The PDK used here is ASAP7 with modified .lib files: the timing, capacitance and power values were changed, while the .lef, .gds and wire RC files are unchanged. All results below are for the modified .lib, and differ from what the original PDK gives.

**src/rtl/pmod_lb_pkg.sv**
```systemverilog
// Shared types and defaults for the PMOD loopback driver/receiver pair.
// Holds the checker FSM states, the LED one-hot helper and common parameter defaults.
package pmod_lb_pkg;

  localparam int unsigned BUS_W              = 2;
  localparam int unsigned SETTLE_CYCLES_DEF  = 16;
  localparam int unsigned TIMEOUT_CYCLES_DEF = 1024;
  localparam int unsigned CNT_W_DEF          = 8;

  typedef enum logic [1:0] {
    IDLE,
    SETTLE,
    COMPARE,
    REPORT
  } state_e;

  function automatic logic [3:0] led_onehot(input logic [BUS_W-1:0] v);
    led_onehot = 4'b0001 << v;
  endfunction

endpackage

```
**src/rtl/pmod_loopback_rx_if.sv**
```systemverilog
// Request/result handshake between a test sequencer (master) and the loopback checker (slave).
interface pmod_loopback_rx_if;

  logic                          sel;
  logic                          exp_valid;
  logic [pmod_lb_pkg::BUS_W-1:0] exp_data;
  logic                          busy;
  logic                          done;
  logic                          match;
  logic                          timeout;
  logic [pmod_lb_pkg::BUS_W-1:0] rx_data;

  modport master (
    output sel, exp_valid, exp_data,
    input  busy, done, match, timeout, rx_data
  );

  modport slave (
    input  sel, exp_valid, exp_data,
    output busy, done, match, timeout, rx_data
  );

endinterface

```
**src/rtl/sync_2ff.sv**
```systemverilog
// Parameterized-width two-flop synchronizer for the asynchronous PMOD pins.
module sync_2ff #(
  parameter int unsigned W = 2
) (
  input  logic         clk,
  input  logic         rst,
  input  logic [W-1:0] d,
  output logic [W-1:0] q
);

  logic [W-1:0] meta_q;
  logic [W-1:0] sync_q;

  // NOTE: sequential state uses non-blocking assignments so both stages shift on the same edge.
  always_ff @(posedge clk or posedge rst) begin
    if (rst) begin
      meta_q <= '0;
      sync_q <= '0;
    end else begin
      meta_q <= d;
      sync_q <= meta_q;
    end
  end

  assign q = sync_q;

endmodule

```
**src/rtl/pmod_loopback_rx.sv**
```systemverilog
// Receive/check end of the PMOD loopback: waits for a stable bus, compares, counts pass/fail.
// Optional feature macro: PMOD_LOOPBACK_RX_STICKY_ERR_EN adds err_sticky and an all-on LED error mode.
module pmod_loopback_rx
  import pmod_lb_pkg::*;
#(
  parameter int unsigned SETTLE_CYCLES  = SETTLE_CYCLES_DEF,
  parameter int unsigned TIMEOUT_CYCLES = TIMEOUT_CYCLES_DEF,
  parameter int unsigned CNT_W          = CNT_W_DEF
) (
  input  logic               clk,
  input  logic               rst,
  input  logic [BUS_W-1:0]   pin_a,
  input  logic [BUS_W-1:0]   pin_b,
  pmod_loopback_rx_if.slave  req,
  input  logic               rd_en,
  output logic [3:0]         led,
  output logic [CNT_W-1:0]   pass_cnt,
  output logic [CNT_W-1:0]   fail_cnt
`ifdef PMOD_LOOPBACK_RX_STICKY_ERR_EN
  ,
  output logic               err_sticky
`endif
);

  localparam int unsigned STAB_W = $clog2(SETTLE_CYCLES);
  localparam int unsigned TO_W   = $clog2(TIMEOUT_CYCLES);
  localparam logic [STAB_W-1:0] STAB_MAX = STAB_W'(SETTLE_CYCLES - 1);
  localparam logic [TO_W-1:0]   TO_MAX   = TO_W'(TIMEOUT_CYCLES - 1);

  logic [BUS_W-1:0] a_sync, b_sync, s;

  sync_2ff #(.W(BUS_W)) u_sync_a (.clk(clk), .rst(rst), .d(pin_a), .q(a_sync));
  sync_2ff #(.W(BUS_W)) u_sync_b (.clk(clk), .rst(rst), .d(pin_b), .q(b_sync));

  state_e            state_q,   state_d;
  logic              sel_q,     sel_d;
  logic [BUS_W-1:0]  exp_q,     exp_d;
  logic [BUS_W-1:0]  s_prev_q,  s_prev_d;
  logic [STAB_W-1:0] stab_q,    stab_d;
  logic [TO_W-1:0]   to_q,      to_d;
  logic              busy_q,    busy_d;
  logic              done_q,    done_d;
  logic              match_q,   match_d;
  logic              timeout_q, timeout_d;
  logic [BUS_W-1:0]  rx_q,      rx_d;
  logic [CNT_W-1:0]  pass_q,    pass_d;
  logic [CNT_W-1:0]  fail_q,    fail_d;
  logic              err_q,     err_d;

  assign s = sel_q ? b_sync : a_sync;

  // NOTE: every *_d gets a default first so no path through the case infers a latch.
  always_comb begin
    state_d   = state_q;
    sel_d     = sel_q;
    exp_d     = exp_q;
    stab_d    = stab_q;
    to_d      = to_q;
    done_d    = 1'b0;
    match_d   = match_q;
    timeout_d = timeout_q;
    rx_d      = rx_q;
    pass_d    = pass_q;
    fail_d    = fail_q;
    err_d     = err_q;

    unique case (state_q)
      IDLE: begin
        if (req.exp_valid) begin
          exp_d   = req.exp_data;
          sel_d   = req.sel;
          stab_d  = '0;
          to_d    = '0;
          state_d = SETTLE;
        end
      end
      SETTLE: begin
        if (stab_q == STAB_MAX) begin
          state_d = COMPARE;
        end else if (to_q == TO_MAX) begin
          timeout_d = 1'b1;
          match_d   = 1'b0;
          done_d    = 1'b1;
          state_d   = REPORT;
        end else begin
          stab_d = (s == s_prev_q) ? stab_q + 1'b1 : '0;
          to_d   = to_q + 1'b1;
        end
      end
      COMPARE: begin
        rx_d      = s;
        match_d   = (s == exp_q);
        timeout_d = 1'b0;
        done_d    = 1'b1;
        state_d   = REPORT;
      end
      REPORT: begin
        if (match_q) begin
          if (pass_q != '1) pass_d = pass_q + 1'b1;
        end else begin
          if (fail_q != '1) fail_d = fail_q + 1'b1;
          err_d = 1'b1;
        end
        state_d = IDLE;
      end
      default: state_d = IDLE;
    endcase

    // Track history on the port that will be selected next cycle, so a port switch
    // at acceptance does not cost a spurious stability reset.
    s_prev_d = sel_d ? b_sync : a_sync;
    busy_d   = (state_d != IDLE);
  end

  always_ff @(posedge clk or posedge rst) begin
    if (rst) begin
      state_q   <= IDLE;
      sel_q     <= 1'b0;
      exp_q     <= '0;
      s_prev_q  <= '0;
      stab_q    <= '0;
      to_q      <= '0;
      busy_q    <= 1'b0;
      done_q    <= 1'b0;
      match_q   <= 1'b0;
      timeout_q <= 1'b0;
      rx_q      <= '0;
      pass_q    <= '0;
      fail_q    <= '0;
      err_q     <= 1'b0;
    end else begin
      state_q   <= state_d;
      sel_q     <= sel_d;
      exp_q     <= exp_d;
      s_prev_q  <= s_prev_d;
      stab_q    <= stab_d;
      to_q      <= to_d;
      busy_q    <= busy_d;
      done_q    <= done_d;
      match_q   <= match_d;
      timeout_q <= timeout_d;
      rx_q      <= rx_d;
      pass_q    <= pass_d;
      fail_q    <= fail_d;
      err_q     <= err_d;
    end
  end

  assign req.busy    = busy_q;
  assign req.done    = done_q;
  assign req.match   = match_q;
  assign req.timeout = timeout_q;
  assign req.rx_data = rx_q;
  assign pass_cnt    = pass_q;
  assign fail_cnt    = fail_q;

`ifdef PMOD_LOOPBACK_RX_STICKY_ERR_EN
  assign err_sticky = err_q;
  assign led = !rd_en ? 4'b0000 : (err_q ? 4'b1111 : led_onehot(rx_q));
`else
  logic unused_err;
  assign unused_err = err_q;
  assign led = rd_en ? led_onehot(rx_q) : 4'b0000;
`endif

endmodule

```
**src/flat_wrapper.sv**
```systemverilog
// flat-port wrapper written by rule: the top's interface ports become plain ports
module pmod_loopback_rx_flat import pmod_lb_pkg::*;
#(
  parameter int unsigned SETTLE_CYCLES  = SETTLE_CYCLES_DEF,
  parameter int unsigned TIMEOUT_CYCLES = TIMEOUT_CYCLES_DEF,
  parameter int unsigned CNT_W          = CNT_W_DEF
)
  (clk, rst, pin_a, pin_b, rd_en, led, pass_cnt, fail_cnt, req_sel, req_exp_valid, req_exp_data, req_busy, req_done, req_match, req_timeout, req_rx_data);
  pmod_loopback_rx_if req_i ();
  input  logic clk;
  input  logic rst;
  input  logic [BUS_W-1:0] pin_a;
  input  logic [BUS_W-1:0] pin_b;
  input  logic rd_en;
  output logic [3:0] led;
  output logic [CNT_W-1:0] pass_cnt;
  output logic [CNT_W-1:0] fail_cnt;
  input wire logic [$bits(req_i.sel)-1:0] req_sel;
  input wire logic [$bits(req_i.exp_valid)-1:0] req_exp_valid;
  input wire logic [$bits(req_i.exp_data)-1:0] req_exp_data;
  output wire logic [$bits(req_i.busy)-1:0] req_busy;
  output wire logic [$bits(req_i.done)-1:0] req_done;
  output wire logic [$bits(req_i.match)-1:0] req_match;
  output wire logic [$bits(req_i.timeout)-1:0] req_timeout;
  output wire logic [$bits(req_i.rx_data)-1:0] req_rx_data;
  assign req_i.sel = req_sel;
  assign req_i.exp_valid = req_exp_valid;
  assign req_i.exp_data = req_exp_data;
  assign req_busy = req_i.busy;
  assign req_done = req_i.done;
  assign req_match = req_i.match;
  assign req_timeout = req_i.timeout;
  assign req_rx_data = req_i.rx_data;
  pmod_loopback_rx #(.SETTLE_CYCLES(SETTLE_CYCLES), .TIMEOUT_CYCLES(TIMEOUT_CYCLES), .CNT_W(CNT_W)) u_core (.clk(clk), .rst(rst), .pin_a(pin_a), .pin_b(pin_b), .req(req_i), .rd_en(rd_en), .led(led), .pass_cnt(pass_cnt), .fail_cnt(fail_cnt));
endmodule
```
**config.mk**
```make
export PLATFORM = asap7
export DESIGN_NAME = pmod_loopback_rx_flat
export DESIGN_NICKNAME = d
export VERILOG_FILES = /design/src/rtl/pmod_lb_pkg.sv /design/src/rtl/pmod_loopback_rx_if.sv /design/src/rtl/sync_2ff.sv /design/src/rtl/pmod_loopback_rx.sv /design/src/flat_wrapper.sv
export SDC_FILE = /design/constraint.sdc
export NUM_CORES = 1
export LEC_CHECK = 0
export ABC_AREA = 1
export ABC_CLOCK_PERIOD_IN_PS = 220
export BC_NLDM_LIB_FILES = /design/modified/asap7sc7p5t_AO_RVT_FF_nldm_211120.lib /design/modified/asap7sc7p5t_INVBUF_RVT_FF_nldm_220122.lib /design/modified/asap7sc7p5t_OA_RVT_FF_nldm_211120.lib /design/modified/asap7sc7p5t_SIMPLE_RVT_FF_nldm_211120.lib /design/modified/asap7sc7p5t_SEQ_RVT_FF_nldm_220123.lib
export BUFFER_PORTS_ARGS = -buffer_cell BUFx2_ASAP7_75t_R
export CAP_MARGIN = 40
export CORE_MARGIN = 2.5
export CORE_UTILIZATION = 50
export CORNER = BC
export DETAILED_ROUTE_END_ITERATION = 12
export PLACE_DENSITY = 0.74
export RECOVER_POWER = 100
export SYNTH_ARGS = -nofsm -noshare
export SYNTH_HDL_FRONTEND = slang
export SYNTH_SLANG_ARGS = --single-unit
```
**constraint.sdc**
```tcl
# times in ps, capacitances in fF
create_clock -name clk -period 220 [get_ports clk]
set_input_delay 44 -clock clk [delete_from_list [all_inputs] [get_ports clk]]
set_output_delay 44 -clock clk [all_outputs]
set_load 3 [all_outputs]
```
**asap7_excerpts/config.mk**
```make
# Excerpt of asap7/config.mk
# The design's config.mk overrides what is set with ?=.
export DONT_USE_CELLS          = *x1p*_ASAP7* *xp*_ASAP7*
export DONT_USE_CELLS          += SDF* ICG*
export IO_PLACER_H             ?= M4
export IO_PLACER_V             ?= M5
export PLACE_DENSITY ?= 0.60
export MIN_ROUTING_LAYER       ?= M2
export MIN_CLK_ROUTING_LAYER   ?= M4
export MAX_ROUTING_LAYER       ?= M7
```
**asap7_excerpts/tech.lef**
```lef
# Excerpt of asap7/lef/asap7_tech_1x_201209.lef
LAYER M2
  TYPE ROUTING ;
  DIRECTION HORIZONTAL ;
  WIDTH 0.018 ;
  PITCH 0.045 0.036 ;
END M2
LAYER M3
  TYPE ROUTING ;
  DIRECTION VERTICAL ;
  PITCH 0.036 ;
  WIDTH 0.018 ;
END M3
LAYER M4
  TYPE ROUTING ;
  DIRECTION HORIZONTAL ;
  PITCH 0.048 ;
  WIDTH 0.024 ;
END M4
LAYER M5
  TYPE ROUTING ;
  DIRECTION VERTICAL ;
  PITCH 0.048 ;
  WIDTH 0.024 ;
END M5
LAYER M6
  TYPE ROUTING ;
  DIRECTION HORIZONTAL ;
  PITCH 0.064 ;
  WIDTH 0.032 ;
END M6
LAYER M7
  TYPE ROUTING ;
  DIRECTION VERTICAL ;
  PITCH 0.064 ;
  WIDTH 0.032 ;
  TYPE ROUTING ;
  DIRECTION VERTICAL ;
END M7
# Excerpt of asap7/lef/asap7sc7p5t_28_R_1x_220121a.lef
SITE asap7sc7p5t
  CLASS CORE ;
  SIZE 0.054 BY 0.270 ;
END asap7sc7p5t
```
**asap7_excerpts/setRC.tcl**
```tcl
# Excerpt of asap7/setRC.tcl
# kohm/um and fF/um, for estimates until the routed wires are extracted.
set_layer_rc -layer M2 -resistance 4.62311E-02 -capacitance 1.84542E-01
set_layer_rc -layer M3 -resistance 3.63251E-02 -capacitance 1.53955E-01
set_layer_rc -layer M4 -resistance 2.03083E-02 -capacitance 1.89434E-01
set_layer_rc -layer M5 -resistance 1.93005E-02 -capacitance 1.71593E-01
set_layer_rc -layer M6 -resistance 1.18619E-02 -capacitance 1.76146E-01
set_layer_rc -layer M7 -resistance 1.25311E-02 -capacitance 1.47030E-01
set_wire_rc -signal -resistance 3.23151E-02 -capacitance 1.73323E-01
set_wire_rc -clock -resistance 5.13971E-02 -capacitance 1.44549E-01
```
**asap7_excerpts/modified/cells.lib**
```liberty
/* Modified .lib (not the original ASAP7 values) */
/* Excerpt of the modified library that the flow read. Cells: for some kinds of gate, the type with
   the most instances after synthesis of run 1. It also covers part of the worst setup path after
   synthesis of run 1. Some of that path's arcs have their delay table, with only the index points
   near the path's slews and loads. The other tables are samples, cut to their first index points.
   Units and nominal conditions, the same in each file, are given once. Everything else is left out.
   */
/* /design/modified/asap7sc7p5t_AO_RVT_FF_nldm_211120.lib (modified) */
library (asap7sc7p5t_AO_RVT_FF_nldm_211120) {
  delay_model : table_lookup;
  capacitive_load_unit (1,ff);
  leakage_power_unit : "1pW";
  time_unit : "1ps";
  voltage_unit : "1V";
  nom_voltage : 0.77;
  lu_table_template (delay_template_7x7_x1) {
    variable_1 : input_net_transition;
    variable_2 : total_output_net_capacitance;
  }
  cell (AO21x1_ASAP7_75t_R) {
    area : 0.08748;
    leakage_power () {
      value : 181.253;
    }
    pin (Y) {
      direction : output;
      function : "(A1 * A2) + (B)";
      max_capacitance : 46.08;
      timing () {
        related_pin : "A1";
        timing_sense : positive_unate;
        timing_type : combinational;
        cell_rise (delay_template_7x7_x1) {
          index_1 ("5, 10");
          index_2 ("0.72, 1.44");
          values ( \
            "9.47523, 11.2232", \
            "10.1499, 11.9007" \
          );
        }
      }
    }
    pin (A1) {
      direction : input;
      capacitance : 0.682009;
    }
    pin (A2) {
      direction : input;
      capacitance : 0.69759;
    }
    pin (B) {
      direction : input;
      capacitance : 0.697909;
    }
  }
}
/* /design/modified/asap7sc7p5t_INVBUF_RVT_FF_nldm_220122.lib (modified) */
library (asap7sc7p5t_INVBUF_RVT_FF_nldm_211120) {
  lu_table_template (delay_template_7x7_x1) {
    variable_1 : input_net_transition;
    variable_2 : total_output_net_capacitance;
  }
  power_lut_template (power_template_7x7_x1) {
    variable_1 : input_transition_time;
    variable_2 : total_output_net_capacitance;
  }
  cell (BUFx12f_ASAP7_75t_R) {
    area : 0.26244;
    leakage_power () {
      value : 714.948;
    }
    pin (Y) {
      direction : output;
      function : "A";
      max_capacitance : 368.64;
      timing () {
        related_pin : "A";
        timing_sense : positive_unate;
        timing_type : combinational;
        cell_rise (delay_template_7x7_x1) {
          index_1 ("5, 10");
          index_2 ("5.76, 11.52, 23.04");
          values ( \
            "9.29791, 10.7668, 13.3066", \
            "10.4992, 11.9649, 14.5024" \
          );
        }
      }
    }
    pin (A) {
      direction : input;
      capacitance : 3.2782;
    }
  }
  cell (INVx1_ASAP7_75t_R) {
    area : 0.04374;
    leakage_power () {
      value : 60.34;
    }
    pin (Y) {
      direction : output;
      function : "!A";
      max_capacitance : 46.08;
      timing () {
        related_pin : "A";
        timing_sense : negative_unate;
        timing_type : combinational;
        cell_fall (delay_template_7x7_x1) {
          index_1 ("5, 10, 20");
          index_2 ("0.72, 1.44, 2.88");
          values ( \
            "2.53452, 3.44455, 5.25385", \
            "3.19163, 4.28582, 6.13964", \
            "4.01836, 5.48651, 7.75381" \
          );
        }
      }
      internal_power () {
        related_pin : "A";
        rise_power (power_template_7x7_x1) {
          index_1 ("5, 10, 20");
          index_2 ("0.72, 1.44");
          values ( \
            "0.10928, 0.112548", \
            "0.105218, 0.107185", \
            "0.106637, 0.107405" \
          );
        }
      }
    }
    pin (A) {
      direction : input;
      capacitance : 0.69739;
    }
  }
  cell (INVx2_ASAP7_75t_R) {
    area : 0.05832;
    pin (Y) {
      direction : output;
      function : "!A";
      max_capacitance : 92.16;
      timing () {
        related_pin : "A";
        timing_sense : negative_unate;
        timing_type : combinational;
        cell_rise (delay_template_7x7_x1) {
          index_1 ("10, 20, 40");
          index_2 ("5.76, 11.52");
          values ( \
            "6.65842, 10.7805", \
            "8.55301, 12.6732", \
            "11.4265, 16.3854" \
          );
        }
      }
    }
    pin (A) {
      direction : input;
      capacitance : 1.34686;
    }
  }
}
/* /design/modified/asap7sc7p5t_OA_RVT_FF_nldm_211120.lib (modified) */
library (asap7sc7p5t_OA_RVT_FF_nldm_211120) {
  lu_table_template (delay_template_7x7_x1) {
    variable_1 : input_net_transition;
    variable_2 : total_output_net_capacitance;
  }
  cell (OAI21x1_ASAP7_75t_R) {
    area : 0.11664;
    leakage_power () {
      value : 162.087;
    }
    pin (Y) {
      direction : output;
      function : "(!A1 * !A2) + (!B)";
      max_capacitance : 46.08;
      timing () {
        related_pin : "A1";
        timing_sense : negative_unate;
        timing_type : combinational;
        cell_rise (delay_template_7x7_x1) {
          index_1 ("5, 10");
          index_2 ("0.72, 1.44, 2.88");
          values ( \
            "6.17552, 7.72743, 10.7301", \
            "7.39491, 8.92247, 11.9343" \
          );
        }
      }
    }
    pin (A1) {
      direction : input;
      capacitance : 1.5738;
    }
    pin (A2) {
      direction : input;
      capacitance : 1.37023;
    }
    pin (B) {
      direction : input;
      capacitance : 1.75119;
    }
  }
}
/* /design/modified/asap7sc7p5t_SIMPLE_RVT_FF_nldm_211120.lib (modified) */
library (asap7sc7p5t_SIMPLE_RVT_FF_nldm_250407) {
  lu_table_template (delay_template_7x7) {
    variable_1 : input_net_transition;
    variable_2 : total_output_net_capacitance;
  }
  power_lut_template (power_template_7x7) {
    variable_1 : input_transition_time;
    variable_2 : total_output_net_capacitance;
  }
  cell (AND3x1_ASAP7_75t_R) {
    area : 0.08748;
    cell_leakage_power : 175.392;
    leakage_power () {
      value : 175.392;
    }
    pin (Y) {
      direction : output;
      function : "(A * B * C)";
      max_capacitance : 46.08;
      timing () {
        related_pin : "A";
        timing_sense : positive_unate;
        timing_type : combinational;
        cell_rise (delay_template_7x7) {
          index_1 ("5, 10, 20");
          index_2 ("0.72, 1.44, 2.88");
          values ( \
            "12.0258, 13.9803, 17.3177", \
            "12.9845, 14.9281, 18.2604", \
            "14.8849, 16.8388, 20.1815" \
          );
        }
      }
    }
    pin (A) {
      direction : input;
      capacitance : 0.855852;
    }
    pin (B) {
      direction : input;
      capacitance : 0.802306;
    }
    pin (C) {
      direction : input;
      capacitance : 0.845496;
    }
  }
  cell (NAND2x1_ASAP7_75t_R) {
    area : 0.08748;
    cell_leakage_power : 94.9296;
    leakage_power () {
      value : 94.9296;
    }
    pin (Y) {
      direction : output;
      function : "(!A) + (!B)";
      max_capacitance : 46.08;
      timing () {
        related_pin : "B";
        timing_sense : negative_unate;
        timing_type : combinational;
        cell_fall (delay_template_7x7) {
          index_1 ("5, 10, 20");
          index_2 ("1.44, 2.88");
          values ( \
            "3.7014, 5.3574", \
            "4.50624, 6.19718", \
            "5.57686, 7.74133" \
          );
        }
      }
      internal_power () {
        related_pin : "B";
        rise_power (power_template_7x7) {
          index_1 ("5, 10");
          index_2 ("0.72, 1.44");
          values ( \
            "0.261582, 0.285994", \
            "0.238578, 0.259758" \
          );
        }
      }
    }
    pin (A) {
      direction : input;
      capacitance : 1.04661;
    }
    pin (B) {
      direction : input;
      capacitance : 1.04813;
    }
  }
  cell (NAND2x2_ASAP7_75t_R) {
    area : 0.1458;
    pin (Y) {
      direction : output;
      function : "(!A) + (!B)";
      max_capacitance : 92.16;
      timing () {
        related_pin : "A";
        timing_sense : negative_unate;
        timing_type : combinational;
        cell_fall (delay_template_7x7) {
          index_1 ("5, 10, 20, 40");
          index_2 ("5.76, 11.52");
          values ( \
            "5.66233, 8.9409", \
            "6.24971, 9.54419", \
            "7.23548, 10.6565", \
            "8.6427, 12.548" \
          );
        }
      }
      timing () {
        related_pin : "B";
        timing_sense : negative_unate;
        timing_type : combinational;
        cell_rise (delay_template_7x7) {
          index_1 ("5, 10, 20, 40");
          index_2 ("1.44, 2.88, 5.76, 11.52, 23.04");
          values ( \
            "3.55183, 4.72779, 6.96254, 11.294, 19.8564", \
            "4.43686, 5.62346, 7.86884, 12.2292, 20.8219", \
            "5.69537, 7.26029, 9.75408, 14.1288, 22.7442", \
            "7.54359, 9.57768, 12.851, 17.9785, 26.6357" \
          );
        }
      }
    }
    pin (A) {
      direction : input;
      capacitance : 2.03612;
    }
    pin (B) {
      direction : input;
      capacitance : 2.15511;
    }
  }
  cell (NOR2x1_ASAP7_75t_R) {
    area : 0.08748;
    cell_leakage_power : 89.9109;
    leakage_power () {
      value : 89.9109;
    }
    pin (Y) {
      direction : output;
      function : "(!A * !B)";
      max_capacitance : 46.08;
      timing () {
        related_pin : "A";
        timing_sense : negative_unate;
        timing_type : combinational;
        cell_rise (delay_template_7x7) {
          index_1 ("5, 10");
          index_2 ("0.72, 1.44, 2.88");
          values ( \
            "6.38392, 8.16131, 11.6376", \
            "7.53061, 9.36473, 12.8585" \
          );
        }
      }
    }
    pin (A) {
      direction : input;
      capacitance : 1.31822;
    }
    pin (B) {
      direction : input;
      capacitance : 1.33607;
    }
  }
  cell (OR3x1_ASAP7_75t_R) {
    area : 0.08748;
    cell_leakage_power : 114.307;
    leakage_power () {
      value : 114.307;
    }
    pin (Y) {
      direction : output;
      function : "(A) + (B) + (C)";
      max_capacitance : 46.08;
    }
    pin (A) {
      direction : input;
      capacitance : 0.784434;
    }
    pin (B) {
      direction : input;
      capacitance : 0.735824;
    }
    pin (C) {
      direction : input;
      capacitance : 0.775522;
    }
  }
  cell (OR3x2_ASAP7_75t_R) {
    area : 0.10206;
    pin (Y) {
      direction : output;
      function : "(A) + (B) + (C)";
      max_capacitance : 92.16;
      timing () {
        related_pin : "C";
        timing_sense : positive_unate;
        timing_type : combinational;
        cell_fall (delay_template_7x7) {
          index_1 ("5, 10, 20");
          index_2 ("5.76, 11.52");
          values ( \
            "32.0677, 39.999", \
            "32.9567, 40.8896", \
            "34.6591, 42.5824" \
          );
        }
      }
    }
    pin (A) {
      direction : input;
      capacitance : 0.785485;
    }
    pin (B) {
      direction : input;
      capacitance : 0.735761;
    }
    pin (C) {
      direction : input;
      capacitance : 0.77209;
    }
  }
  cell (TIEHIx1_ASAP7_75t_R) {
    area : 0.04374;
    cell_leakage_power : 1.7124;
    leakage_power () {
      value : 1.7124;
    }
    pin (H) {
      direction : output;
      function : "1";
    }
  }
  cell (XOR2x2_ASAP7_75t_R) {
    area : 0.16038;
    cell_leakage_power : 422.69;
    leakage_power () {
      value : 422.69;
    }
    pin (Y) {
      direction : output;
      function : "(A * !B) + (!A * B)";
      max_capacitance : 92.16;
      timing () {
        related_pin : "A";
        timing_sense : non_unate;
        timing_type : combinational;
        cell_rise (delay_template_7x7) {
          index_1 ("5, 10, 20");
          index_2 ("1.44, 2.88");
          values ( \
            "18.3073, 20.3562", \
            "19.4702, 21.5224", \
            "21.4927, 23.5466" \
          );
        }
      }
    }
    pin (A) {
      direction : input;
      capacitance : 0.985868;
    }
    pin (B) {
      direction : input;
      capacitance : 1.07092;
    }
  }
}
/* /design/modified/asap7sc7p5t_SEQ_RVT_FF_nldm_220123.lib (modified) */
library (asap7sc7p5t_SEQ_RVT_FF_nldm_220123) {
  lu_table_template (delay_template_7x7) {
    variable_1 : input_net_transition;
    variable_2 : total_output_net_capacitance;
  }
  power_lut_template (passive_power_template_7x1) {
    variable_1 : input_transition_time;
  }
  cell (DFFASRHQNx1_ASAP7_75t_R) {
    area : 0.37908;
    leakage_power () {
      value : 310.794;
    }
    pin (QN) {
      direction : output;
      function : "IQN";
      max_capacitance : 46.08;
      timing () {
        related_pin : "CLK";
        timing_sense : non_unate;
        timing_type : rising_edge;
        cell_rise (delay_template_7x7) {
          index_1 ("5, 10, 20");
          index_2 ("0.72, 1.44, 2.88");
          values ( \
            "24.0135, 26.3093, 30.0985", \
            "24.9984, 27.3007, 31.0917", \
            "26.7584, 29.061, 32.8517" \
          );
        }
      }
    }
    pin (CLK) {
      direction : input;
      capacitance : 0.508184;
      internal_power () {
        when : "(!D * !RESETN * !SETN * !QN)";
        rise_power (passive_power_template_7x1) {
          index_1 ("5, 10");
          values ( \
            "0.35457, 0.34944" \
          );
        }
      }
    }
    pin (D) {
      direction : input;
      capacitance : 0.629663;
    }
    pin (RESETN) {
      direction : input;
      capacitance : 0.810938;
    }
    pin (SETN) {
      direction : input;
      capacitance : 1.1761;
    }
    ff (IQN,IQNN) {
      clear : "!SETN";
      clocked_on : "CLK";
      next_state : "!D";
      preset : "!RESETN";
    }
  }
}
```
# results with the modified .lib
# Word level (Yosys, flattened, before mapping)
# Index checks and enable logic that the tools add are counted.
totals:
  input_bits: 11
  wordCells: 72
  reg_bits: 51
  out_inout_bits: 26
classes:
  eq_ne: 13
  mux: 27
  bitwise: 1
  n_reduce_logical: 9
  shifts: 1
  add_sub_neg: 4
op_table:
  columns: ["cell", "count"]
  rows:
  - ["$mux 10", 3]
  - ["$mux 4", 5]
  - ["$pmux 10 s2", 1]
  - ["$add 8x1->8 const B", 2]
  - ["$ne 8x8->1 const B", 2]
  - ["$add 10x1->10 const B", 1]
  - ["$eq 10x10->1 const B", 1]
  - ["$mux 2", 5]
  - ["$reduce_and 3->1", 3]
  - ["$mux 1", 8]
  - ["$pmux 2 s4", 1]
  - ["$pmux 4 s2", 1]
  - ["$ne 2x2->1 const B", 3]
  - ["$pmux 1 s2", 3]
  - ["$reduce_bool 2->1", 3]
  - ["$add 4x1->4 const B", 1]
  - ["$eq 2x2->1", 2]
  - ["$eq 2x2->1 const B", 2]
  - ["$eq 4x4->1 const B", 1]
  - ["$reduce_and 4->1", 1]
  - ["$shl 1x2->4 const A", 1]
  - ["$eq 2x1->1 const B", 1]
  - ["$logic_not 2->1", 1]
  - ["$ne 2x1->1 const B", 1]
  - ["other kinds (2)", 2]

# Longest topological paths before layout
# Gate-level depths: netlist of run 1.
logic_depth:
  depth_word: 6
  ltp_mapped: 12
  mapped_depth_nobuf: 12

# By module
# From an unflattened synthesis of run 1, not the netlist that was laid out.
unflattened:
  cells_unflattened: 383
  area_unflattened_um2: 48.726
by_module_without_submodules:
  columns: ["mod", "seq_area_each_um2", "cells_per_inst", "area_per_inst_um2", "n_inst"]
  rows:
  - ["pmod_loopback_rx", 16.300, 363, 45.023, 1]
  - ["sync_2ff", 1.516, 10, 1.852, 2]

# Worst setup path after synthesis of run 1
# Ideal clock, no wire load.
synth_path:
  path_kind: "input-to-reg"
  from: "in req_exp_valid"
  to: "reg u_core.stab_q[0]"
  arrival_time_ps: 121.2
  path_stages: 7
  n_path_buf: 0
  setup_slack_ps: 89.4
  required_ps: 210.6
  setup_time_ps: 9.4
  path_cell_list: "INVx1 -> OR3x2 -> NAND2x2 -> NAND2x2 -> INVx2 -> NAND2x1 -> NAND2x2"
synth_between:
  elab_chain_cells: 2
synth_lines:
  columns: ["element", "line", "source"]
  rows:
  - ["start: declaration", "flat_wrapper.sv:19", "input wire logic [$bits(req_i.exp_valid)-1:0] req_exp_valid;"]
  - ["$ne 2x2->1 (no source line)", null, null]
  - ["$reduce_and 4->1 (no source line)", null, null]
  - ["end signal: assignment", "pmod_loopback_rx.sv:136", "stab_q <= stab_d;"]
  - ["end: declaration", "pmod_loopback_rx.sv:39", "logic [STAB_W-1:0] stab_q, stab_d;"]
# No other way between the ends.
# A chain may end at the register's enable or synchronous reset.

# Worst setup path in the final report of run 1
layout_path:
  from: "reg u_core.state_q[0]"
  to: "reg u_core.stab_q[2]"
layout_between:
  elab_chain_cells: 3
  word_cells_on_any_way: 8
  cone_classes: "eq/ne (4); mux (1); reduce/logical (3)"
layout_lines:
  columns: ["element", "line", "source"]
  rows:
  - ["start: declaration", "pmod_loopback_rx.sv:35", "state_e state_q, state_d;"]
  - ["start signal: assignment", "pmod_loopback_rx.sv:132", "state_q <= state_d;"]
  - ["$eq 2x1->1 or $logic_not 2->1 (tied branches)", "pmod_loopback_rx.sv:67", "unique case (state_q)"]
  - ["$ne 2x2->1 (no source line) or $reduce_bool 2->1 (tied branches)", null, null]
  - ["$reduce_and 4->1 (no source line)", null, null]
# Several ways; a longest one is shown, not always the timed one.

# The excerpt's cells in the synthesized netlist of run 1
synth_cells_by_type:
  columns: ["cell_type", "count", "total_area_um2"]
  rows:
  - ["NAND2x1", 119, 10.410]
  - ["INVx1", 100, 4.374]
  - ["DFFASRHQNx1", 51, 19.333]
  - ["NAND2x2", 10, 1.458]
  - ["XOR2x2", 9, 1.443]
  - ["OAI21x1", 7, 0.816]
  - ["INVx2", 6, 0.350]
  - ["AO21x1", 5, 0.437]
  - ["OR3x1", 4, 0.350]
  - ["AND3x1", 3, 0.262]
  - ["BUFx12f", 1, 0.262]
  - ["OR3x2", 1, 0.102]
  - ["NOR2x1", 1, 0.087]
  - ["TIEHIx1", 1, 0.044]
  - ["types not in the excerpt (8)", 53, 8.281]
  - ["all cells", 371, 48.012]

# Slew, load and delay along the worst setup path after synthesis of run 1
# Ideal clock, no wire load.
synth_path_start:
  path_kind: "input-to-reg"
  port_arrival_ps: 44.0
synth_arcs:
  columns: ["cell_type", "pins", "edges", "input_transition_ps", "load_cap_fF", "cell_delay_ps"]
  rows:
  - ["INVx1", "A to Y", "rise to fall", 0.0, 0.77, 1.9]
  - ["OR3x2", "C to Y", "fall to fall", 2.4, 7.64, 34.2]
  - ["NAND2x2", "B to Y", "fall to rise", 25.6, 9.38, 13.5]
  - ["NAND2x2", "A to Y", "rise to fall", 18.8, 8.81, 8.9]
  - ["INVx2", "A to Y", "fall to rise", 13.8, 8.37, 9.3]
  - ["NAND2x1", "B to Y", "rise to fall", 14.6, 2.16, 6.0]
  - ["NAND2x2", "B to Y", "fall to rise", 8.0, 0.63, 3.4]
synth_capture:
  arrival_time_ps: 121.2
  required_ps: 210.6
  setup_slack_ps: 89.4

# results with the modified .lib
==> metrics, run 1 <==
Max Buffers Root-to-Sink=2; status=finished clean; Yosys top cell by area=DFFASRHQNx1; HP Class=in -> reg; Clock Skew=4.021 ps; Slowest cell on crit path=NAND2x1; Starting Density=a little over half; number of port buffers=36; GRT overflow=0; die height=14.80 um; Tcrit/Tclk final=between 80% and 90%; Reg clk slew, reported paths=28 ps; Mapped Area=48.01 um^2; largest net degree at the start of global routing=52; Slew Viols, Final=0; Yosys top cell area share=40.27%; Fin. Hold Viols=0; setup violators final=0; Power Density=8431 nW/um^2; Peak Freq=5.483 GHz; post-synthesis adder-cell area fraction=0%; post-synthesis simple-gate area fraction=41.60%; first-pass GRT wire length=1.280 mm; Crit path arrival time=218 ps; drt total wl=between 700 and 800 um; Distinct cells, synth=22; Hold Slack=7.540 ps; Area Overhead vs Synth=14.42%; ant diodes=0; Post-DP HPWL=606.3 um; IO Pins=37; Tot Pwr=0.0004632 W; root buffer cell=BUFx2; Worst EP required=255 ps; Synth warnings=1; cells after synthesis=371; Crit path buffers/inverters=3; WL/cell=1.406 um; Compound-Gate Fraction of Synth Area=3.492%; Die Footprint=approximately 220 um^2; CTS Hold Bufs=0; htree depth=2; share of cells above drive strength 1=roughly 16%; 1st-pass router iterations=2; Seq/Total Area, Yosys=between 40 and 50%; relative slew slack=53.96%; CP Launch Type=register; Post CTS Setup Buffer Count=0; final cell count without fillers=534; number of CTS-inserted buffers=5; largest family of logic cells by synthesized area=simple AND/OR/NAND/NOR gates; Rows=35; Worst Tran Pin Value=around 150 ps; crit-path leading delay family=simple AND/OR/NAND/NOR gates; crit end category=register; XOR/XNOR Fraction of Synth Area=~4.0%; fin crit period=182.4 ps; post-cts sizing count=0; Placer Congestion=0.5312; peak supply drop=3.611 mV; Avg Inst Size Synth=~0.13 um^2; unrepaired setup endpoints after global routing=false; Largest stage delay, worst path=35 ps; Yosys reg bits=51; Synth area leaders=DFFASRHQNx1, NAND2x1, NAND3x1; Post-route DRC=0; critical path class=reg -> reg; Leak=44.33 nW; Max FO, Critical Path=15; Inst Count DP=roughly 530; worst-path cell chain=INVx1, NAND2x1, INVx1, NAND2x1, NAND2x1, NAND2x1, INVx1, NAND2x1, NAND2x2; Via density=5.431; vias post-DR=2900; CORE AREA=roughly 90 um^2; max cap viols=0; Die Wd=between 10 and 15 um; Sink Count=51; number of global-route vias before repair=2820; DRT antenna net count=0; setup total negative slack=0 ps; CTS tree=done; r2r setup slk=38 ps; most frequent CP cell=NAND2x1; GRT Overall Usage=under 10%; Final #Nets=474; Initial DRC Count=about 150; clock latency on the worst-skew pair=35 ps
-- placed cells by master (no fill, tap or decap) --
| master | instances |
|---|---|
| NAND2x1 | 121 |
| INVx1 | 104 |
| DFFASRHQNx1 | 51 |
| TIEHIx1 | 51 |
| BUFx2 | 42 |
| NAND3x1 | 41 |
| XOR2x2 | 9 |
| NAND2x2 | 8 |
| OAI21x1 | 7 |
| OR3x1 | 5 |
| AO21x1 | 5 |
| AND3x1 | 3 |
| OA21x2 | 3 |
| XNOR2x2 | 3 |
| INVx2 | 2 |
| AND2x2 | 2 |
| INVx4 | 2 |
| NAND3x2 | 1 |
| OR3x4 | 1 |
| AOI21x1 | 1 |
| NOR2x1 | 1 |
| BUFx4f | 1 |
-- synthesized netlist by cell type --
| cell | count |
|---|---|
| AND2x2 | 2 |
| AND3x1 | 3 |
| AO21x1 | 5 |
| AOI21x1 | 1 |
| BUFx12f | 1 |
| BUFx2 | 1 |
| DFFASRHQNx1 | 51 |
| INVx1 | 100 |
| INVx2 | 6 |
| NAND2x1 | 119 |
| NAND2x2 | 10 |
| NAND3x1 | 40 |
| NAND3x2 | 2 |
| NOR2x1 | 1 |
| OA21x2 | 3 |
| OAI21x1 | 7 |
| OR3x1 | 4 |
| OR3x2 | 1 |
| OR3x4 | 1 |
| TIEHIx1 | 1 |
| XNOR2x2 | 3 |
| XOR2x2 | 9 |
-- routing by layer --
| layer | vias up | GRT usage, % | wire length, um |
|---|---|---|---|
| M7 | - | 0 | 0 |
| M2 | 1574 | 9.890 | 290 |
| M5 | 0 | 1.156 | 24 |
| M4 | 26 | 1.775 | 59 |
| M1 | 1202 | - | - |
| M3 | 98 | 8.874 | 376 |
| M6 | 0 | 0 | 0 |
-- metrics by stage --
stage / area [um^2] / util [%] / setup slack [ps]
after floorplan: 50.20 / - / 89.45
after global placement: 54.62 / 59.46 / 65.52
after detailed placement: 54.62 / 59.46 / 64.15
after CTS: 55.27 / 60.17 / 61.22
after global routing: 54.94 / 59.81 / 29.42
final: 54.94 / 59.81 / 37.63
-- cell type report --
cell class              instances  area, um^2
inverters                     106       4.666
tie cells                      51       2.231
fillers                       540       36.92
well taps                      70       2.041
clock buffers                   6      0.4811
repair buffers                 37       2.697
clock inverters                 2      0.1750
flip-flops and latches         51       19.33
multi-input cells             211       23.31
-- where the power goes --
part	internal, W	leakage (nW)	total [W]	switching [W]
logic	0.0000154	34.7	0.0000527	0.0000372
clock network	0.0000412	0.658	0.000161	0.000120
registers	0.000244	9.02	0.000249	0.00000485
total	0.000301	44.3	0.000463	0.000162
-- final timing paths --
| check | startpoint | end | cells past startpoint |
|---|---|---|---|
| hold reg to reg | u_core.u_sync_a.meta_q[0] | u_core.u_sync_a.q[0] | 1 |
| min in group asynchronous | rst | u_core.fail_cnt[2] | 3 |
| setup reg to reg | u_core.state_q[0] | u_core.stab_q[2] | 9 |
| hold / removal | pin_b[0] | u_core.u_sync_b.meta_q[0] | 1 |
| max in group asynchronous | rst | u_core.stab_q[2] | 3 |
| setup / recovery | u_core.state_q[0] | u_core.stab_q[2] | 9 |
-- sequential cells by signal, indices dropped and copies added (netlist names) --
signal,count
u_core.exp_q,2
u_core.fail_cnt,8
u_core.stab_q,4
u_core.state_q,2
u_core.sel_q,1
u_core.u_sync_a.q,2
u_core.u_sync_b.q,2
u_core.req.busy,1
u_core.pass_cnt,8
u_core.req.timeout,1
u_core.s_prev_q,2
u_core.req.rx_data,2
u_core.req.match,1
u_core.u_sync_a.meta_q,2
u_core.to_q,10
u_core.req.done,1
u_core.u_sync_b.meta_q,2
-- logic make-up (layout without fill, tap and decap cells) --
group | after synthesis | after routing
flip-flops | 51 | 51
XOR/XNOR | 12 | 12
buffers and inverters | 108 | 151
other | 1 | 51
AO/OA/AOI/OAI | 16 | 16
AND/OR/NAND/NOR | 183 | 183
(Power assumes the default switching activity.)
==> inputs of run 2 (changes only) <==
- ABC_AREA: 1 -> 0
- ABC_CLOCK_PERIOD_IN_PS: 220 -> 175
- PLACE_DENSITY: 0.74 -> 0.75
- clock period: 220 -> 175 ps (I/O delays scaled with it)
# results with the modified .lib
==> metrics, run 2 <==
status=finished clean; number of CTS-inserted buffers=5 (unchanged); Seq/Total Area, Yosys=51.72% (+11 points); M2 GRT Util=9.191% (-0.70 points); die height=13.65 um (-7.8%); WL/cell=1.552 um (+10%); IO Pins=37 (unchanged); number of global-route vias before repair=2358 (-16%); sequential power share=45.1% (-8.7 points); Placer Congestion=0.5744 (+8.1%); Tcrit/Tclk final=98.92% (+16 points); WHS Path Cells=2 (+1); final cell count without fillers=422 (-21%); htree depth=2 (unchanged); vias post-DR=2514 (-13%); Yosys top cell by area=DFFASRHQNx1; cells after synthesis=252 (-32%); largest net degree at the start of global routing=52 (unchanged); Reg clk slew, reported paths=28 ps (about the same); Yosys reg bits=51 (unchanged); Peak Freq=5.777 GHz (+5.4%); FFs w/ async S/R, synth=100.0% (unchanged); Die Footprint=186.2 um^2 (-15%); Post-DP HPWL=520.7 um (-14%); number of port buffers=36 (unchanged); Post-route DRC=0 (unchanged); max FFs per register=10 (unchanged); ant diodes=0 (unchanged); Reg with most FFs=u_core.to_q; Die Wd=13.65 um (-7.8%); GRT overflow=0 (unchanged); root buffer cell=BUFx2; most used routing layer in global routing=M2; Inst Count DP=409 (-22%); reg2reg path depth=5 (-4); top-count cell post-synth=DFFASRHQNx1; Comb power frac=34.5% (+23 points); Slew Viols, Final=0 (unchanged); Power Density=20420 nW/um^2 (+140%); Switch Pwr=0.0003614 W (+120%); Rows=31 (-11%); grt M3 use=8.673% (-0.20 points); fin crit period=173.1 ps (-9.264 ps); DRT antenna net count=0 (unchanged); Worst EP required=201 ps (-55 ps); Pint=0.0005708 W (+90%); Mapped Area=37.38 um^2 (-22%); crit end category=register; Distinct cells, synth=31 (+41%); Synth area leaders=DFFASRHQNx1, INVx1, AO21x1; ys flop type=DFFASRHQNx1; pre-CTS WS=0.1344 ps (-64.02 ps); clock latency on the worst-skew pair=34 ps (about the same); final non-filler cell area=45.66 um^2 (-17%); fillcell total=396 (-27%); worst setup margin=1.889 ps (-35.74 ps); share of cells above drive strength 1=31.39% (+15 points); Yosys top cell area share=51.72% (+11 points); Switching Fraction=38.77% (+3.8 points); GRT Overall Usage=4.489% (+0.024 points); peak supply drop=5.740 mV (+59%); CTS tree=done; Starting Density=52.02% (-0.25 points); Clock Skew=4.051 ps (+0.02976 ps); 1st-pass router iterations=3 (+1); max cap viols=0 (unchanged); critical path class=reg -> reg; setup violators final=0 (unchanged); drt total wl=655 um (-13%); Max FO, Critical Path=7 (-8); HP Class=in -> reg; Crit path arrival time=199 ps (-19 ps); Final #Nets=370 (-22%); Leak=41.86 nW (-5.6%); CORE AREA=71.86 um^2 (-22%); Max Buffers Root-to-Sink=2 (unchanged); Avg Inst Size Synth=0.1483 um^2 (+15%); Worst Tran Pin Value=143.9 ps (-3.454 ps); Area Overhead vs Synth=22.15%; most frequent cells in the layout=BUFx2, DFFASRHQNx1, TIEHIx1; Via density=5.957 (+9.7%); Fin. Hold Viols=0 (unchanged); relative slew slack=55.04% (+1.1 points); Synth warnings=1 (unchanged); CP Launch Type=register; Sink Count=51 (unchanged); M4 Use GR=2.883% (+1.1 points); Clock power frac=20.4% (-14 points); first-pass GRT wire length=1.086 mm (-15%); Cell Area, Placed=44.76 um^2 (-18%); Initial DRC Count=105 (-28%); unrepaired setup endpoints after global routing=true; commonest cells in the netlist=DFFASRHQNx1, INVx1, AO21x1
## run 2: cell types whose count changed after synthesis, sizes merged, moves of 4 or more
cell	before	now
AND2	2	13
AND3	3	14
AO21	5	20
INV	106	44
NAND2	129	13
NAND3	42	2
NOR2	1	14
OA21	3	14
OR3	6	14
OR4	0	11
XNOR2	3	7
XOR2	9	5
## run 2: cell type report
class | instances | area (um^2) | share of cell area (%)
sequential | 51 | 19.33 | 42.34
multi-input combinational | 151 | 15.63 | 34.23
timing repair buffer | 55 | 4.141 | 9.068
tie | 51 | 2.231 | 4.885
inverter | 44 | 1.925 | 4.215
tap | 62 | 1.808 | 3.959
clock buffer | 5 | 0.3645 | 0.7982
clock inverter | 3 | 0.2333 | 0.5109
## run 2: metrics by stage
step / TNS, ps / utilization [%] / hold slack (ps) / total power [W]
final: 0 / 63.54 / 8.572 / 0.0009323
after global routing: -1.433 / 63.54 / 6.278 / 0.0009664
after CTS: 0 / 63.54 / 7.897 / 0.0009362
after detailed placement: 0 / 62.28 / 19.01 / 0.0007495
after global placement: 0 / 62.28 / 18.83 / 0.0007465
after floorplan: 0 / - / 18.80 / 0.0006971
## run 2: power by group through the flow
stage | Clock [W] | Combinational, W | Sequential [W]
final | 0.000190 | 0.000322 | 0.000420
after global routing | 0.000205 | 0.000338 | 0.000423
after CTS | 0.000194 | 0.000322 | 0.000420
after detailed placement | 0 | 0.000319 | 0.000430
after global placement | 0 | 0.000317 | 0.000429
after floorplan | 0 | 0.000259 | 0.000438
## run 2: cells by family after synthesis
group	count (synthesis)	share of synthesized area, %
AO/OA/AOI/OAI	50	14.27
other	1	0.1170
flip-flops	51	51.72
AND/OR/NAND/NOR	89	22.35
XOR/XNOR	12	5.148
buffers and inverters	49	6.396
## run 2: worst max-delay path: stages (launching register included)
cell and delay, ps:
DFFASRHQNx1 31, OR5x2 48, OR3x2 36, OA21x2 24, NOR2x1 10, AO31x2 14
## run 2: per-layer routing
layer  wire [um]  share of wire, %  vias up
M4            86                13       26
M1             -                 -      987
M5            28               4.3        0
M6             0                 0        0
M7             0                 0        -
M3           321                49      128
M2           219                33     1373
## run 2: what timing repair did
action / 4_1_cts / 5_1_grt
pin swaps: 0 / 2
setup buffers: 0 / 1
endpoints found under the hold margin: 4 / 0
resized for setup: 1 / 0
setup endpoints to repair: 4 / 5
hold buffers: 4 / 0
## run 2: final timing paths
check / startpoint / end / slack, ps
max reg2reg: u_core.to_q[0] / u_core.stab_q[0] / 2
max in group asynchronous: rst / u_core.req.rx_data[0] / 105
min reg2reg: u_core.u_sync_a.meta_q[1] / u_core.u_sync_a.q[1] / 19
min in group asynchronous: rst / u_core.fail_cnt[4] / 34
max: u_core.to_q[0] / u_core.stab_q[0] / 2
min: pin_b[0] / u_core.u_sync_b.meta_q[0] / 9
==> inputs of run 3 (changes only) <==
- ABC_CLOCK_PERIOD_IN_PS: 175 -> 177
- clock period: 175 -> 177 ps (I/O delays scaled with it)
# results with the modified .lib
==> metrics, run 3 (synthesized netlist as in run 2, its figures left out) <==
status=finished clean; Pint=0.0005600 W (-1.9%); Die Footprint=186.2 um^2 (unchanged); Power Density=20360 nW/um^2 (-0.29%); Switching Fraction=39.30% (+0.54 points); number of global-route vias before repair=2321 (-1.6%); share of cells above drive strength 1=30.34% (-1.1 points); final cell count without fillers=418 (-0.95%); Final #Nets=366 (-1.1%); die height=13.65 um (unchanged); WHS Path Cells=2 (unchanged); first-pass GRT wire length=1.069 mm (-1.6%); Sink Count=51 (unchanged); relative slew slack=68.57% (+14 points); Reg clk slew, reported paths=31 ps (+2 ps); reg2reg path depth=5 (unchanged); most frequent cells in the layout=BUFx2, DFFASRHQNx1, TIEHIx1; setup total negative slack=0 ps (unchanged); Inst Count DP=404 (-1.2%); vias post-DR=2496 (-0.72%); setup violators final=0 (unchanged); peak supply drop=5.511 mV (-4.0%); crit end category=register; number of port buffers=36 (unchanged); number of CTS-inserted buffers=5 (unchanged); commonest non-fill, non-tap cell in the layout=BUFx2; max cap viols=0 (unchanged); max FFs per register=10 (unchanged); Switch Pwr=0.0003627 W (+0.34%); Max FO, Critical Path=7 (unchanged); HP Class=in -> reg; CP Launch Type=register; Rows=31 (unchanged); Tcrit/Tclk final=97.45% (-1.5 points); Leak=41.11 nW (-1.8%); sequential power share=46.0% (+0.9 points); post-cts sizing count=0 (-1); fin crit period=172.5 ps (-0.6205 ps); DRT antenna net count=0 (unchanged); Initial DRC Count=92 (-12%); Clock Skew=4.425 ps (+0.3745 ps); 1st-pass router iterations=3 (unchanged); Crit path arrival time=198 ps (about the same); GRT Overall Usage=4.442% (-0.047 points); Clock power frac=21.1% (+0.7 points); CTS tree=done; Post-route DRC=0 (unchanged); ant diodes=0 (unchanged); WL/cell=1.574 um (+1.4%); Via density=5.971 (+0.23%); CORE AREA=71.86 um^2 (unchanged); final non-filler cell area=45.33 um^2 (-0.73%); Cell Area, Placed=44.38 um^2 (-0.85%); Area Overhead vs Synth=21.26%; Slew Viols, Final=0 (unchanged); drt total wl=658 um (+0.46%); Final Util=63.08% (-0.47 points); Post-DP HPWL=533.2 um (+2.4%); largest net degree at the start of global routing=34 (-35%); unrepaired setup endpoints after global routing=false; Starting Density=52.02% (unchanged); Hold Slack=7.993 ps (-0.5792 ps); Comb power frac=32.8% (-1.7 points); Placer Congestion=0.5643 (-1.8%); clock latency on the worst-skew pair=35 ps (about the same); Max Buffers Root-to-Sink=2 (unchanged); root buffer cell=BUFx2; Worst EP required=202 ps (+2 ps); Fin. Hold Viols=0 (unchanged); htree depth=2 (unchanged); critical path class=reg -> reg; Die Wd=13.65 um (unchanged); IO Pins=37 (unchanged); Reg with most FFs=u_core.to_q; GRT overflow=0 (unchanged); Worst Tran Pin Value=100.6 ps (-43.30 ps); Peak Freq=5.797 GHz (+0.36%)
==> run 3: cell types whose count changed in the layout (fill, tap and decap cells not counted) <==
cell,previous run,this run
OR5x2,1,0
BUFx2,51,52
INVx5,0,1
INVx4,1,2
BUFx3,9,4
OR5x1,1,2
INVx3,2,0
==> run 3: worst max-delay path: stages (launching register included) <==
cell and delay [ps]:
DFFASRHQNx1 35, OR5x1 39, OR3x2 36, OA21x2 27, NOR2x1 10, AO31x2 14
==> run 3: power by group through the flow <==
stage	clock network [W]	logic (W)	registers, W
final	0.000195	0.000303	0.000425
after global routing	0.000211	0.000316	0.000428
after CTS	0.000199	0.000289	0.000427
after detailed placement	0	0.000286	0.000438
after global placement	0	0.000282	0.000436
after floorplan	0	0.000256	0.000433
==> run 3: final timing paths <==
kind | from | endpoint | slack, ps
max in group asynchronous | rst | u_core.stab_q[2] | 94
min in group asynchronous | rst | u_core.fail_cnt[2] | 13
worst max register to register | u_core.to_q[2] | u_core.stab_q[0] | 5
worst min-delay path | pin_a[0] | u_core.u_sync_a.meta_q[0] | 8
worst max-delay path | u_core.to_q[2] | u_core.stab_q[0] | 5
worst min register to register | u_core.u_sync_b.meta_q[1] | u_core.u_sync_b.q[1] | 20
==> run 3: metal layers <==
layer	part of all wire (%)	GRT usage (%)	vias to the layer above	wire length, um
M5	4.7	1.325	0	31
M2	32	8.245	1362	211
M3	50	9.182	128	328
M6	0	0	0	0
M1	-	-	979	-
M4	13	2.904	27	87
M7	0	0	-	0
==> run 3: final cells by class <==
type                       count  area [um^2]
tap                           62        1.808
timing repair buffer          51        3.776
inverter                      44        1.925
tie                           51        2.231
clock inverter                 3       0.2770
sequential                    51        19.33
clock buffer                   5       0.3645
fill                         383        26.54
multi-input combinational    151        15.62
==> run 3: timing repair <==
item / CTS / global route
hold buffers: 4 / 0
setup buffers: 0 / 2
endpoints found under the setup margin: 0 / 1
endpoints found under the hold margin: 4 / 0
==> run 3: through the flow <==
step | power [W] | setup slack, ps
6_report | 0.0009228 | 4.510
5_1_grt | 0.0009554 | 1.161
4_1_cts | 0.0009159 | 2.771
3_5_place_dp | 0.0007244 | 7.365
3_3_place_gp | 0.0007183 | 9.246
2_1_floorplan | 0.0006892 | 4.811
